`src/rtl/matrix_pkg.sv`:
```
// Shared constants for the matrix-multiply control path.
// Holds the FSM state codes, the default size limits and a helper that turns a
// latched matrix dimension into an element count. The top-level address logic
// imports the same constants.
package matrix_pkg;

  // Largest accepted matrix dimension N.
  localparam int unsigned MAX_SIZE = 3;
  // Bytes transmitted per result element.
  localparam int unsigned RESULT_BYTES_PER_ELEM = 2;

  // FSM state encoding. Codes 3'b110 and 3'b111 are illegal and recover to idle.
  localparam logic [2:0] StIdle       = 3'b000;
  localparam logic [2:0] StRecvSize   = 3'b001;
  localparam logic [2:0] StRecvA      = 3'b010;
  localparam logic [2:0] StRecvB      = 3'b011;
  localparam logic [2:0] StCompute    = 3'b100;
  localparam logic [2:0] StSendResult = 3'b101;

  // Number of elements in an N x N matrix.
  function automatic int unsigned elem_count(input logic [3:0] n);
    return 32'(n) * 32'(n);
  endfunction

endpackage

```
`src/rtl/control_unit_if.sv`:
```
// Handshake bundle between the control unit and its UART / multiplier peers.
// master: the control unit (consumes rx/tx/mult status, drives the strobes).
// slave : the peripheral side (drives status, consumes the strobes).
//   rx_valid/rx_data   received byte strobe and data
//   tx_busy            transmitter busy
//   mult_done          multiplier result stable
//   rx_enable          receiver bytes are being consumed
//   tx_start           one-cycle transmit request
//   mult_start         one-cycle multiply start
//   read_enable_a/b    operand memory read enables
interface control_unit_if;

  logic       rx_valid;
  logic [7:0] rx_data;
  logic       tx_busy;
  logic       mult_done;
  logic       rx_enable;
  logic       tx_start;
  logic       mult_start;
  logic       read_enable_a;
  logic       read_enable_b;

  modport master (
    input  rx_valid,
    input  rx_data,
    input  tx_busy,
    input  mult_done,
    output rx_enable,
    output tx_start,
    output mult_start,
    output read_enable_a,
    output read_enable_b
  );

  modport slave (
    output rx_valid,
    output rx_data,
    output tx_busy,
    output mult_done,
    input  rx_enable,
    input  tx_start,
    input  mult_start,
    input  read_enable_a,
    input  read_enable_b
  );

endinterface

```
`src/rtl/byte_counter.sv`:
```
// Saturating up-counter with synchronous clear and terminal-count compare.
//   clk_i    clock
//   rst_ni   asynchronous active-low reset
//   clr_i    synchronous clear (wins over inc_i)
//   inc_i    increment enable; ignored once the count reaches term_i
//   term_i   terminal value
//   last_o   the next increment reaches term_i
//   done_o   count equals term_i
module byte_counter #(
  parameter int unsigned Width = 8
) (
  input  logic             clk_i,
  input  logic             rst_ni,
  input  logic             clr_i,
  input  logic             inc_i,
  input  logic [Width-1:0] term_i,
  output logic             last_o,
  output logic             done_o
);

  logic [Width-1:0] count_q, count_d;

  always_comb begin
    count_d = count_q;
    if (clr_i) begin
      count_d = '0;
    end else if (inc_i && (count_q < term_i)) begin
      count_d = count_q + Width'(1);
    end
  end

  always_ff @(posedge clk_i or negedge rst_ni) begin
    if (!rst_ni) begin
      count_q <= '0;
    end else begin
      count_q <= count_d;
    end
  end

  assign last_o = ((count_q + Width'(1)) == term_i);
  assign done_o = (count_q == term_i);

endmodule

```
`src/rtl/control_unit.sv`:
```
// Sequencer for a UART-fed matrix multiplier.
// Receives a size byte N, then N*N bytes of A and N*N bytes of B, starts the
// multiplier, waits for it, then paces RESULT_BYTES_PER_ELEM*N*N result bytes
// out through the transmitter before returning to idle.
//   clk            system clock
//   rst            asynchronous active-low reset
//   bus            handshake bundle (master side)
//   current_state  encoded FSM state
//   matrix_size    latched dimension N
module control_unit #(
  parameter int unsigned MAX_SIZE              = matrix_pkg::MAX_SIZE,
  parameter int unsigned RESULT_BYTES_PER_ELEM = matrix_pkg::RESULT_BYTES_PER_ELEM
) (
  input  logic                  clk,
  input  logic                  rst,
  control_unit_if.master        bus,
  output logic [2:0]            current_state,
  output logic [3:0]            matrix_size
);

  import matrix_pkg::*;

  // Wide enough for the full result byte count at the largest size.
  localparam int unsigned CntW = $clog2(RESULT_BYTES_PER_ELEM * MAX_SIZE * MAX_SIZE + 1);

  logic [2:0]      state_q, state_d;
  logic [3:0]      size_q, size_d;
  logic            tx_start_q;
  logic            mult_start_q;
  logic            tx_start;

  logic            rx_clr, rx_inc, rx_last;
  logic            tx_clr, tx_inc, tx_done;
  logic [CntW-1:0] rx_term, tx_term;

  logic [3:0]      rx_n;
  logic            size_ok;

  logic [3:0]      unused_rx_hi;
  logic            unused_rx_done;
  logic            unused_tx_last;

  assign rx_n         = bus.rx_data[3:0];
  assign unused_rx_hi = bus.rx_data[7:4];
  assign size_ok      = (rx_n != 4'd0) && (32'(rx_n) <= MAX_SIZE);

  assign rx_term = CntW'(elem_count(size_q));
  assign tx_term = CntW'(RESULT_BYTES_PER_ELEM * elem_count(size_q));

  byte_counter #(
    .Width (CntW)
  ) u_rx_cnt (
    .clk_i  (clk),
    .rst_ni (rst),
    .clr_i  (rx_clr),
    .inc_i  (rx_inc),
    .term_i (rx_term),
    .last_o (rx_last),
    .done_o (unused_rx_done)
  );

  byte_counter #(
    .Width (CntW)
  ) u_tx_cnt (
    .clk_i  (clk),
    .rst_ni (rst),
    .clr_i  (tx_clr),
    .inc_i  (tx_inc),
    .term_i (tx_term),
    .last_o (unused_tx_last),
    .done_o (tx_done)
  );

  always_comb begin
    state_d  = state_q;
    size_d   = size_q;
    rx_clr   = 1'b0;
    rx_inc   = 1'b0;
    tx_clr   = 1'b0;
    tx_inc   = 1'b0;
    tx_start = 1'b0;

    case (state_q)
      StIdle: begin
        rx_clr  = 1'b1;
        tx_clr  = 1'b1;
        state_d = StRecvSize;
      end

      StRecvSize: begin
        // Out-of-range sizes are dropped and the previous size is kept.
        if (bus.rx_valid && size_ok) begin
          size_d  = rx_n;
          state_d = StRecvA;
        end
      end

      StRecvA, StRecvB: begin
        if (bus.rx_valid) begin
          rx_inc = 1'b1;
          if (rx_last) begin
            rx_clr  = 1'b1;
            state_d = (state_q == StRecvA) ? StRecvB : StCompute;
          end
        end
      end

      StCompute: begin
        if (bus.mult_done) begin
          state_d = StSendResult;
        end
      end

      StSendResult: begin
        if (!tx_done) begin
          // A gap cycle after every request lets the transmitter raise tx_busy.
          if (!bus.tx_busy && !tx_start_q) begin
            tx_start = 1'b1;
            tx_inc   = 1'b1;
          end
        end else if (!bus.tx_busy) begin
          state_d = StIdle;
        end
      end

      default: begin
        state_d = StIdle;
      end
    endcase
  end

  always_ff @(posedge clk or negedge rst) begin
    if (!rst) begin
      state_q      <= StIdle;
      size_q       <= 4'd0;
      tx_start_q   <= 1'b0;
      mult_start_q <= 1'b0;
    end else begin
      state_q      <= state_d;
      size_q       <= size_d;
      tx_start_q   <= tx_start;
      // High only during the first cycle spent in compute.
      mult_start_q <= (state_d == StCompute) && (state_q != StCompute);
    end
  end

  assign bus.rx_enable     = (state_q == StRecvSize) || (state_q == StRecvA) ||
                             (state_q == StRecvB);
  assign bus.read_enable_a = (state_q == StCompute) || (state_q == StSendResult);
  assign bus.read_enable_b = (state_q == StCompute) || (state_q == StSendResult);
  assign bus.tx_start      = tx_start;
  assign bus.mult_start    = mult_start_q;

  assign current_state = state_q;
  assign matrix_size   = size_q;

endmodule

```
`src/flat_wrapper.sv`:
```
// flat-port wrapper written by rule: the top's interface ports become plain ports
module control_unit_flat import matrix_pkg::*;
#(
  parameter int unsigned MAX_SIZE              = matrix_pkg::MAX_SIZE,
  parameter int unsigned RESULT_BYTES_PER_ELEM = matrix_pkg::RESULT_BYTES_PER_ELEM
)
  (clk, rst, current_state, matrix_size, bus_rx_valid, bus_rx_data, bus_tx_busy, bus_mult_done, bus_rx_enable, bus_tx_start, bus_mult_start, bus_read_enable_a, bus_read_enable_b);
  control_unit_if bus_i ();
  input  logic clk;
  input  logic rst;
  output logic [2:0] current_state;
  output logic [3:0] matrix_size;
  input wire logic [$bits(bus_i.rx_valid)-1:0] bus_rx_valid;
  input wire logic [$bits(bus_i.rx_data)-1:0] bus_rx_data;
  input wire logic [$bits(bus_i.tx_busy)-1:0] bus_tx_busy;
  input wire logic [$bits(bus_i.mult_done)-1:0] bus_mult_done;
  output wire logic [$bits(bus_i.rx_enable)-1:0] bus_rx_enable;
  output wire logic [$bits(bus_i.tx_start)-1:0] bus_tx_start;
  output wire logic [$bits(bus_i.mult_start)-1:0] bus_mult_start;
  output wire logic [$bits(bus_i.read_enable_a)-1:0] bus_read_enable_a;
  output wire logic [$bits(bus_i.read_enable_b)-1:0] bus_read_enable_b;
  assign bus_i.rx_valid = bus_rx_valid;
  assign bus_i.rx_data = bus_rx_data;
  assign bus_i.tx_busy = bus_tx_busy;
  assign bus_i.mult_done = bus_mult_done;
  assign bus_rx_enable = bus_i.rx_enable;
  assign bus_tx_start = bus_i.tx_start;
  assign bus_mult_start = bus_i.mult_start;
  assign bus_read_enable_a = bus_i.read_enable_a;
  assign bus_read_enable_b = bus_i.read_enable_b;
  control_unit #(.MAX_SIZE(MAX_SIZE), .RESULT_BYTES_PER_ELEM(RESULT_BYTES_PER_ELEM)) u_core (.clk(clk), .rst(rst), .bus(bus_i), .current_state(current_state), .matrix_size(matrix_size));
endmodule
```
`config.mk`:
```
export PLATFORM = ihp-sg13g2
export DESIGN_NAME = control_unit_flat
export DESIGN_NICKNAME = d
export VERILOG_FILES = /design/src/rtl/matrix_pkg.sv /design/src/rtl/control_unit_if.sv /design/src/rtl/byte_counter.sv /design/src/rtl/control_unit.sv /design/src/flat_wrapper.sv
export SDC_FILE = /design/constraint.sdc
export NUM_CORES = 1
export LEC_CHECK = 0
export BUFFER_PORTS_ARGS = -buffer_cell sg13g2_buf_2
export CORE_MARGIN = 20
export CORE_UTILIZATION = 25
export CTS_BUF_LIST = sg13g2_buf_4 sg13g2_buf_8
export DETAILED_ROUTE_END_ITERATION = 8
export PLACE_DENSITY = 0.45
export REMOVE_ABC_BUFFERS = 1
export SETUP_SLACK_MARGIN = 0.5
export SYNTH_ARGS = -nofsm -noshare
export SYNTH_HDL_FRONTEND = slang
export SYNTH_SLANG_ARGS = --single-unit
```
`constraint.sdc`:
```
create_clock -name clk -period 2.98 [get_ports clk]
set_clock_uncertainty 0.1 [all_clocks]
set_input_delay 0.298 -clock clk [delete_from_list [all_inputs] [get_ports clk]]
set_output_delay 0.298 -clock clk [all_outputs]
set_load 0.02 [all_outputs]
```
==> impl_results.md, run 1 <==
* Mux cell area share after synthesis at 6.470%
* Final HPWL DP at slightly above 4 mm
* Setup violators final at 0
* Simple-Gate Fraction of Synth Area at 30.52%
* Tcrit/Tclk final at between 60% and 70%
* Reg2reg path depth at 7
* Worst skew pair latency at 190 ps
* Max clock buf depth at 2
* Initial Utilization at 25.92%
* Drt total wl at 5.204 mm
* Crit path to: bus_tx_start
* Seq cells post-synth at 19
* Post-Place Worst Slack at 1076 ps
* Cell count after synthesis at 179
* Post-synthesis cell area at 2580 sq um
* Register Area at 930.8 sq um
* Share of the yosys chip area belonging to registers at 36.08%
* Maximum vdd ir drop at approximately 1000 uV
* Core Rows at 26
* Pwr dens at 169.3 nW/um^2
* Die Width at 141.6 um
* Ys Warns at 1
* Drt pass-1 iters at 4
* Port buffer count at 20
* Maximum clock frequency at approximately 530 MHz
* Well tap count at 0
* Max-fanout violation count at 0
* Startpoint Class: register
* Share of post-route cells with drive strength above 1 at about 14%
* # IOs at 25
* Critical path origin: u_core.matrix_size[0]
* Final Critical Period at around 1900 ps
* Multi-input logic area at approximately 1500 sq um
* Largest net degree at the start of global routing at 9
* CTS Hold Bufs at 0
* Setup TNS at 0 ps
* Critical path class: reg2out
* Die Ht at 141.6 um
* Metal2 WL at 2.648 mm
* Via/cell ratio at 6.197
* Fill count at 711
* Mean Syn Cell Area at 14.41 sq um
* DR vias at 1,289
* Post-CTS setup buffer count at 0
* Number of global-route vias before repair at roughly 1,400
* GRT overflow at 0
* Core area at around 10000 sq um
* Metal3 routed WL at 2.479 mm
* Avg WL per Cell at 25.02 um
* CTS resizes at 0
* Global-route wire length before repair at roughly 8.5 mm
* Area grow syn2layout at 8.509%
* Largest family of logic cells by synthesized area: simple AND/OR/NAND/NOR gates
* All-layer global routing usage at approximately 3.8%
* CTS tree: done
* Post-synth cell types at 32
* CTS Buf Count at 5
* Pleak at 450.2 nW
* Crit end category: output pin
* H-tree Lvls at 2
* Crit Path Max Fanout at 7
* Worst hold path type: reg2reg
* Slew margin rel. at 84.87%
* DR DRC count at 0
* Status: finished clean
* CP Data Required Time at 2580 ps
* Clk sinks at 19
* FF-to-FF setup slack at 1130 ps
* Clock transition at path regs at 40 ps
* Layout net count at about 220
* DR WL Metal4 at 76 um
* Max_cap viols at 0
* Antenna violations before repair at 0
* DRT antenna net count at 0
* Post-synthesis xor/xnor area fraction at 2.813%
* Data arrival, critical path at 1490 ps
* Gp weighted congestion at 0.5187
* RSZ-0062 raised after global routing: false
* Drt initial violations at 66
* # diodes at 0
* Worst Max-Slew Pin Slew at 379.4 ps
* Die area at ~20,000 sq um
* Worst R2R Start: u_core.matrix_size[2]
* Worst Setup Slack, final at 1096 ps
* Compound-Gate Fraction of Synth Area at 17.58%
* R2r endpoint: u_core.u_rx_cnt.count_q[3]
* Fin. max-slew vios at 0
* Hold WS at between 200 and 250 ps
* CTS Root Buffer Type: buf_4
* Final Hold Viols at 0
[critical path, cell delays in order (launching register included)]
cell and delay [ps]:
dfrbpq_1 200, buf_1 140, buf_1 160, buf_1 180, nand2_1 120, a221oi_1 170
nor2_1 120, nor2_1 90, buf_2 110
[layout make-up]
type | count | area share [%]
clock buffers | 5 | 2.592
repair buffers | 28 | 8.555
clock inverters | 1 | 0.1944
multi-input cells | 142 | 52.88
flip-flops and latches | 19 | 33.25
inverters | 13 | 2.528
[through the flow]
stage | cells | util [%] | power (W) | instance area (sq um)
3_3_place_gp | 202 | 27.34 | 0.0003551 | 2722
3_5_place_dp | 202 | 27.34 | 0.0003551 | 2722
4_1_cts | 208 | 28.13 | 0.0004791 | 2800
6_report | 208 | 28.13 | 0.0004740 | 2800
5_1_grt | 208 | 28.13 | 0.0004904 | 2800
2_1_floorplan | 174 | - | 0.0003451 | 2482
[cells in the final DEF (no fill, tap or decap), drive strengths merged, types with 8 or more instances in the layout]
| cell | instances |
|---|---|
| buf | 33 |
| dfrbpq | 19 |
| nor2 | 20 |
| mux2 | 9 |
| a21oi | 15 |
| inv | 14 |
| o21ai | 12 |
| nor3 | 11 |
| nand2 | 8 |
[flip-flops by register name (all words and copies together) (netlist names)]
register	cells
u_core.matrix_size	4
u_core.u_tx_cnt.count_q	5
u_core.current_state	3
u_core.u_rx_cnt.count_q	5
u_core.bus.mult_start	1
u_core.tx_start_q	1
[cell usage after synthesis]
master | number | share of area, %
nand3b_1 | 3 | 1.5
xor2_1 | 2 | 1.1
buf_4 | 1 | 0.56
and2_1 | 7 | 2.5
and4_1 | 1 | 0.56
nor2_1 | 20 | 5.6
inv_1 | 13 | 2.7
a21oi_1 | 15 | 5.3
dfrbpq_1 | 19 | 36
nor4_1 | 1 | 0.42
nor3_1 | 10 | 3.5
nand2b_1 | 7 | 2.5
or2_1 | 2 | 0.70
nand3_1 | 6 | 2.1
buf_8 | 1 | 0.91
a21o_1 | 7 | 3.4
a22oi_1 | 3 | 1.3
buf_16 | 1 | 1.8
nor3_2 | 1 | 0.63
o21ai_1 | 12 | 4.2
nand4_1 | 3 | 1.3
mux2_2 | 2 | 1.5
xnor2_1 | 3 | 1.7
or2_2 | 1 | 0.42
nor2b_1 | 7 | 2.5
or4_1 | 3 | 1.7
nand2_1 | 8 | 2.3
buf_1 | 2 | 0.56
mux2_1 | 7 | 4.9
or3_1 | 3 | 1.5
and3_1 | 2 | 0.98
a221oi_1 | 6 | 3.4
[layer usage]
| metal | global-route usage (%) | share of wire [%] |
|---|---|---|
| Metal5 | 0 | 0 |
| Metal2 | 8.874 | 51 |
| Metal3 | 6.618 | 48 |
| Metal4 | 0 | 1.5 |
[logic make-up (layout without fill, tap and decap cells)]
| kind of cell | count (synthesis) | after routing |
|---|---|---|
| compound gates | 43 | 43 |
| simple gates | 85 | 85 |
| buf+inv | 18 | 47 |
| flops | 19 | 19 |
| mux | 9 | 9 |
| xor+xnor | 5 | 5 |
[worst min-delay path by stage]
stage / from / endpoint / slack, ps / cells past startpoint
after global placement: u_core.matrix_size[3] / u_core.matrix_size[3] / 200 / 1
after CTS: bus_rx_data[0] / u_core.matrix_size[0] / 210 / 2
after floorplan: u_core.u_tx_cnt.count_q[0] / u_core.u_tx_cnt.count_q[0] / 200 / 2
final: u_core.matrix_size[3] / u_core.matrix_size[3] / 200 / 1
after global routing: rst / u_core.u_tx_cnt.count_q[1] / 210 / 1
after detailed placement: u_core.matrix_size[3] / u_core.matrix_size[3] / 200 / 1
[power breakdown]
| group | internal [W] | switching, W |
|---|---|---|
| Sequential | 0.000337 | 0.000000517 |
| Clock | 0.0000627 | 0.0000603 |
| Combinational | 0.00000500 | 0.00000789 |
| Total | 0.000405 | 0.0000687 |
Note: power is estimated with default switching activity, not from simulation.
==> inputs of run 2 (changes only) <==
==> constraint.sdc (replaced) <==
create_clock -name clk -period 1.81 [get_ports clk]
set_clock_uncertainty 0.1 [all_clocks]
set_input_delay 0.181 -clock clk [delete_from_list [all_inputs] [get_ports clk]]
set_output_delay 0.181 -clock clk [all_outputs]
set_load 0.02 [all_outputs]
==> impl_results.md, run 2 (same netlist as run 1, synthesis figures left out) <==
* H-tree Lvls at 2
* Number of global-route vias before repair at 1,454
* CP Data Required Time at 1780 ps
* Gp weighted congestion at 0.5141
* Data arrival, critical path at 1430 ps
* Cell Chain, Critical Path: buf_8 > buf_1 > or4_1 > a221oi_1 > a221oi_1 > buf_2 > buf_8 > nor3_2 > buf_1
* Most frequent cells in the layout: buf_2 (29), buf_1 (25), nor2_1 (15), inv_1 (13)
* Pwr dens at roughly 250 nW/um^2
* Drt initial violations at 36
* Max incr delay on CP at 240 ps
* Worst hold path type: in2reg
* Layout net count at 252
* Crit path max-delay cell type: or4_1
* Register Area at ~940 sq um
* CTS Root Buffer Type: buf_4
* Final Hold Viols at 0
* Setup violators final at 0
* DR vias at 1,463
* All-layer global routing usage at under 10%
* Drt total wl at about 5.5 mm
* Via/cell ratio at 6.147
* Multi-input logic area at 1533 sq um
* Clk sinks at 19
* Hold path startpoint: bus_rx_data[0]
* # IOs at 25
* Critical path origin: u_core.matrix_size[0]
* Final Critical Period at 1461 ps
* Final HPWL DP at 4.063 mm
* Fill count at between 700 and 800
* Antenna violations before repair at 0
* GRT overflow at 0
* Share of post-route cells with drive strength above 1 at 25.63%
* Setup TNS at 0 ps
* Worst skew pair latency at 190 ps
* Critical path class: reg2reg
* Worst R2R Start: u_core.matrix_size[0]
* DRT antenna net count at 0
* Layout Cells excl Fill at 238
* Max clock buf depth at 2
* Die area at between 20,000 and 25,000 sq um
* Maximum clock frequency at 684.4 MHz
* Global-route wire length before repair at 8.618 mm
* Post-Place Worst Slack at 48.72 ps
* Crit end category: register
* Max_cap viols at 0
* Drt pass-1 iters at 4
* Port buffer count at 20
* Core area at roughly 10000 sq um
* Avg WL per Cell at 23.24 um
* Inst Count DP at 205
* Initial Utilization at 25.92%
* Die Ht at 141.6 um
* Area grow syn2layout at 22.86%
* Slew margin rel. at between 80% and 90%
* DR DRC count at 0
* Status: finished clean
* Fin. max-slew vios at 0
* # diodes at 0
* RSZ-0062 raised after global routing: true
* Crit Path Max Fanout at 5
* CTS tree: done
* Clock transition at path regs at 40 ps
* Pleak at roughly 430 nW
* Largest net degree at the start of global routing at 9
* Well tap count at 0
* Startpoint Class: register
* Max-fanout violation count at 0
* CTS Hold Bufs at 0
* Core Rows at 26
* Worst Max-Slew Pin Slew at about 490 ps
* Commonest non-fill, non-tap cell in the layout: buf_2
* CTS Buf Count at 5
* Final core occ at 31.84%
* Worst Setup Slack, final at ~350 ps
* Maximum vdd ir drop at between 1500 and 2000 uV
* Die Width at 141.6 um
* Tcrit/Tclk final at 80.72%
## run 2: area by class of cell
cell class	count	share of cell area [%]
Multi-Input combinational cell	142	48.37
Sequential cell	19	29.77
Timing Repair Buffer	58	17.00
Inverter	13	2.404
Clock buffer	5	2.290
Clock inverter	1	0.1717
## run 2: worst paths after layout
kind,endpoint,slack [ps],cells past startpoint
max reg2reg,u_core.bus.mult_start,350,9
min,u_core.matrix_size[0],90,2
max in group asynchronous,u_core.u_rx_cnt.count_q[2],1200,2
min reg2reg,u_core.matrix_size[3],200,1
min in group asynchronous,u_core.u_tx_cnt.count_q[0],110,1
max,u_core.bus.mult_start,350,9
## run 2: what timing repair did
action	4_1_cts	5_1_grt
gates resized for setup	19	14
pin swaps	11	14
setup endpoints to repair	15	15
endpoints found under the hold margin	0	0
setup buffers	16	11
## run 2: per-layer routing
layer | wire length [um] | share of wire, % | GRT usage [%]
Metal2 | 2793 | 50 | 9.063
Metal3 | 2636 | 48 | 6.618
Metal4 | 101 | 1.8 | 0
Metal5 | 0 | 0 | 0
## run 2: worst max-delay path, delay by kind of cell (launching register included)
family	cells	cell delay [ps]
DFF	1	210
AOI/OAI and AO/OA	2	210
buffers and inverters	5	470
and+or+nand+nor	2	350
## run 2: through the flow
stage / total power (W) / area [sq um] / hold slack [ps]
5_1_grt: 0.0008094 / 3170 / 76.19
3_5_place_dp: 0.0005843 / 2743 / 196.6
6_report: 0.0007853 / 3170 / 89.18
3_3_place_gp: 0.0005846 / 2743 / 197.9
4_1_cts: 0.0007915 / 3032 / 82.87
2_1_floorplan: 0.0005682 / 2482 / 178.0
## run 2: power by group
| part | switching, W | total, W | internal, W |
|---|---|---|---|
| registers | 0.000000841 | 0.000557 | 0.000556 |
| clock network | 0.000103 | 0.000206 | 0.000103 |
| logic | 0.0000135 | 0.0000221 | 0.00000857 |
| total | 0.000117 | 0.000785 | 0.000668 |
==> inputs of run 3 (changes only) <==
==> constraint.sdc (replaced) <==
create_clock -name clk -period 1.35 [get_ports clk]
set_clock_uncertainty 0.1 [all_clocks]
set_input_delay 0.135 -clock clk [delete_from_list [all_inputs] [get_ports clk]]
set_output_delay 0.135 -clock clk [all_outputs]
set_load 0.02 [all_outputs]
==> impl_results.md, run 3 (same netlist as run 1, synthesis figures left out) <==
* Port buffer count at 20
* CTS tree: done
* Via/cell ratio at 5.706
* Maximum vdd ir drop at 2128 uV
* Pwr dens at ~280 nW/um^2
* Max_cap viols at 0
* Drt total wl at between 5 and 6 mm
* DR WL Metal4 at about 23 um
* Slew margin rel. at between 80% and 90%
* Final Critical Period at 1444 ps
* Layout net count at 283
* Final Hold Viols at 0
* Placed cell areas at 3065 sq um
* Tcrit/Tclk final at 106.9%
* Fin. max-slew vios at 0
* CTS Root Buffer Type: buf_4
* Clock transition at path regs at roughly 40 ps
* Avg WL per Cell at 21.71 um
* Reg2reg path depth at 9
* Die Width at roughly 140 um
* Critical path class: reg2reg
* CTS Buf Count at 5
* Internal at 0.0008961 W
* Share of post-route cells with drive strength above 1 at between 20% and 30%
* Largest net degree at the start of global routing at 9
* Clock power share at a little over a quarter
* Core area at 9954 sq um
* Logic pwr share at 3.0%
* Max clock buf depth at 2
* CP Data Required Time at 1310 ps
* R2r endpoint: u_core.u_rx_cnt.count_q[3]
* Max-fanout violation count at 0
* Worst R2R Start: u_core.matrix_size[2]
* DR DRC count at 0
* Worst Max-Slew Pin Slew at 391.0 ps
* Hold Path Sink: u_core.matrix_size[0]
* Final Cell Area at ~3800 sq um
* Startpoint Class: register
* Status: complete, but fails checks
* Gp weighted congestion at 0.5180
* Well tap count at 0
* Drt pass-1 iters at 4
* Global-route wire length before repair at 9.374 mm
* H-tree Lvls at 2
* Post-Place Worst Slack at -110.8 ps
* # diodes at 0
* Crit end category: register
* Final HPWL DP at 4.428 mm
* Setup TNS at -499.6 ps
* Commonest non-fill, non-tap cell in the layout: buf_1
* Failing checks: setup timing
* Seq pwr share at 70.6%
* CTS Hold Bufs at 0
* FF-to-FF setup slack at -90 ps
* Data arrival, critical path at 1410 ps
* Hold WS at 53.33 ps
* Die area at 20,050 sq um
* WHS Path Cells at 2
* Antenna violations before repair at 0
* Core Rows at 26
* # IOs at 25
* All-layer global routing usage at 4.219%
* Area grow syn2layout at 45.64%
* Worst Setup Slack, final at -93.80 ps
* Crit Path Max Fanout at 5
* Sw frac at 15.12%
* Initial Utilization at 25.92%
* DR vias at ~1,500
* Pleak at 409.6 nW
* RSZ-0062 raised after global routing: true
* DRT antenna net count at 0
* Hold path startpoint: bus_rx_data[0]
* Setup violators final at 11
* GRT overflow at 0
* Worst hold path type: in2reg
* Drt initial violations at 47
* Sw Pwr at 0.0001597 W
* Critical path origin: u_core.matrix_size[2]
* Number of global-route vias before repair at around 1,600
* Maximum clock frequency at 692.6 MHz
* Most frequent cells in the layout: buf_1 (43), buf_2 (26), nor2_1 (17), dfrbpq_1 (14), buf_8 (13)
* Metal2 WL at 3.066 mm
* Metal3 routed WL at approximately 2.7 mm
* Worst skew pair latency at 190 ps
* Clk sinks at 19
* Die Ht at 141.6 um
[run 3: cell types whose count changed in the layout (fill, tap and decap cells not counted), sizes merged]
cell / previous run / this run
buf: 63 / 94
[run 3: layout make-up]
type / instances / area, sq um
fill: 657 / 6196
multi-input combinational: 142 / 1551
timing repair buffer: 89 / 1110
sequential: 19 / 939.9
inverter: 13 / 78.02
clock buffer: 5 / 72.58
clock inverter: 1 / 5.443
[run 3: metal layers]
layer / part of all wire (%) / GRT usage, %
Metal2: 53 / 10.18
Metal4: 0.39 / 0
Metal5: 0 / 0
Metal3: 47 / 7.064
[run 3: critical path, stage by stage, from the launching register on]
cell      delay [ps]
dfrbpq_2         200
buf_8             80
or2_2            120
mux2_1           140
and4_1           100
a221oi_1         190
buf_8            130
o21ai_1           70
buf_2            100
nor3_2            80
[run 3: per-stage QoR]
step                std cells  utilization (%)  power (W)
floorplan                 174                -  0.0007617
global placement          245            30.79  0.0007846
detailed placement        245            30.79  0.0007844
CTS                       264            36.62   0.001067
global route              269            37.75   0.001093
finish                    269            37.75   0.001056
[run 3: power groups by stage]
stage / sequential [W] / clock (W) / combinational (W)
floorplan: 0.000754 / 0 / 0.00000749
global placement: 0.000754 / 0 / 0.0000306
detailed placement: 0.000754 / 0 / 0.0000303
CTS: 0.000745 / 0.000290 / 0.0000324
global route: 0.000745 / 0.000311 / 0.0000366
finish: 0.000746 / 0.000278 / 0.0000322
[run 3: how the worst max path moves through the flow]
| stage | end | slack (ps) | cells after the start |
|---|---|---|---|
| after global routing | u_core.u_rx_cnt.count_q[2] | -180 | 9 |
| after global placement | u_core.u_rx_cnt.count_q[1] | -120 | 9 |
| final | u_core.u_rx_cnt.count_q[3] | -90 | 9 |
| after CTS | u_core.u_rx_cnt.count_q[3] | -120 | 8 |
| after floorplan | u_core.u_rx_cnt.count_q[3] | -240 | 6 |
| after detailed placement | u_core.u_rx_cnt.count_q[1] | -110 | 9 |
[run 3: timing repair]
action | in CTS | in global routing
resized for setup | 52 | 10
setup buffers | 13 | 5
endpoints found under the setup margin | 29 | 30
pin swaps | 19 | 11
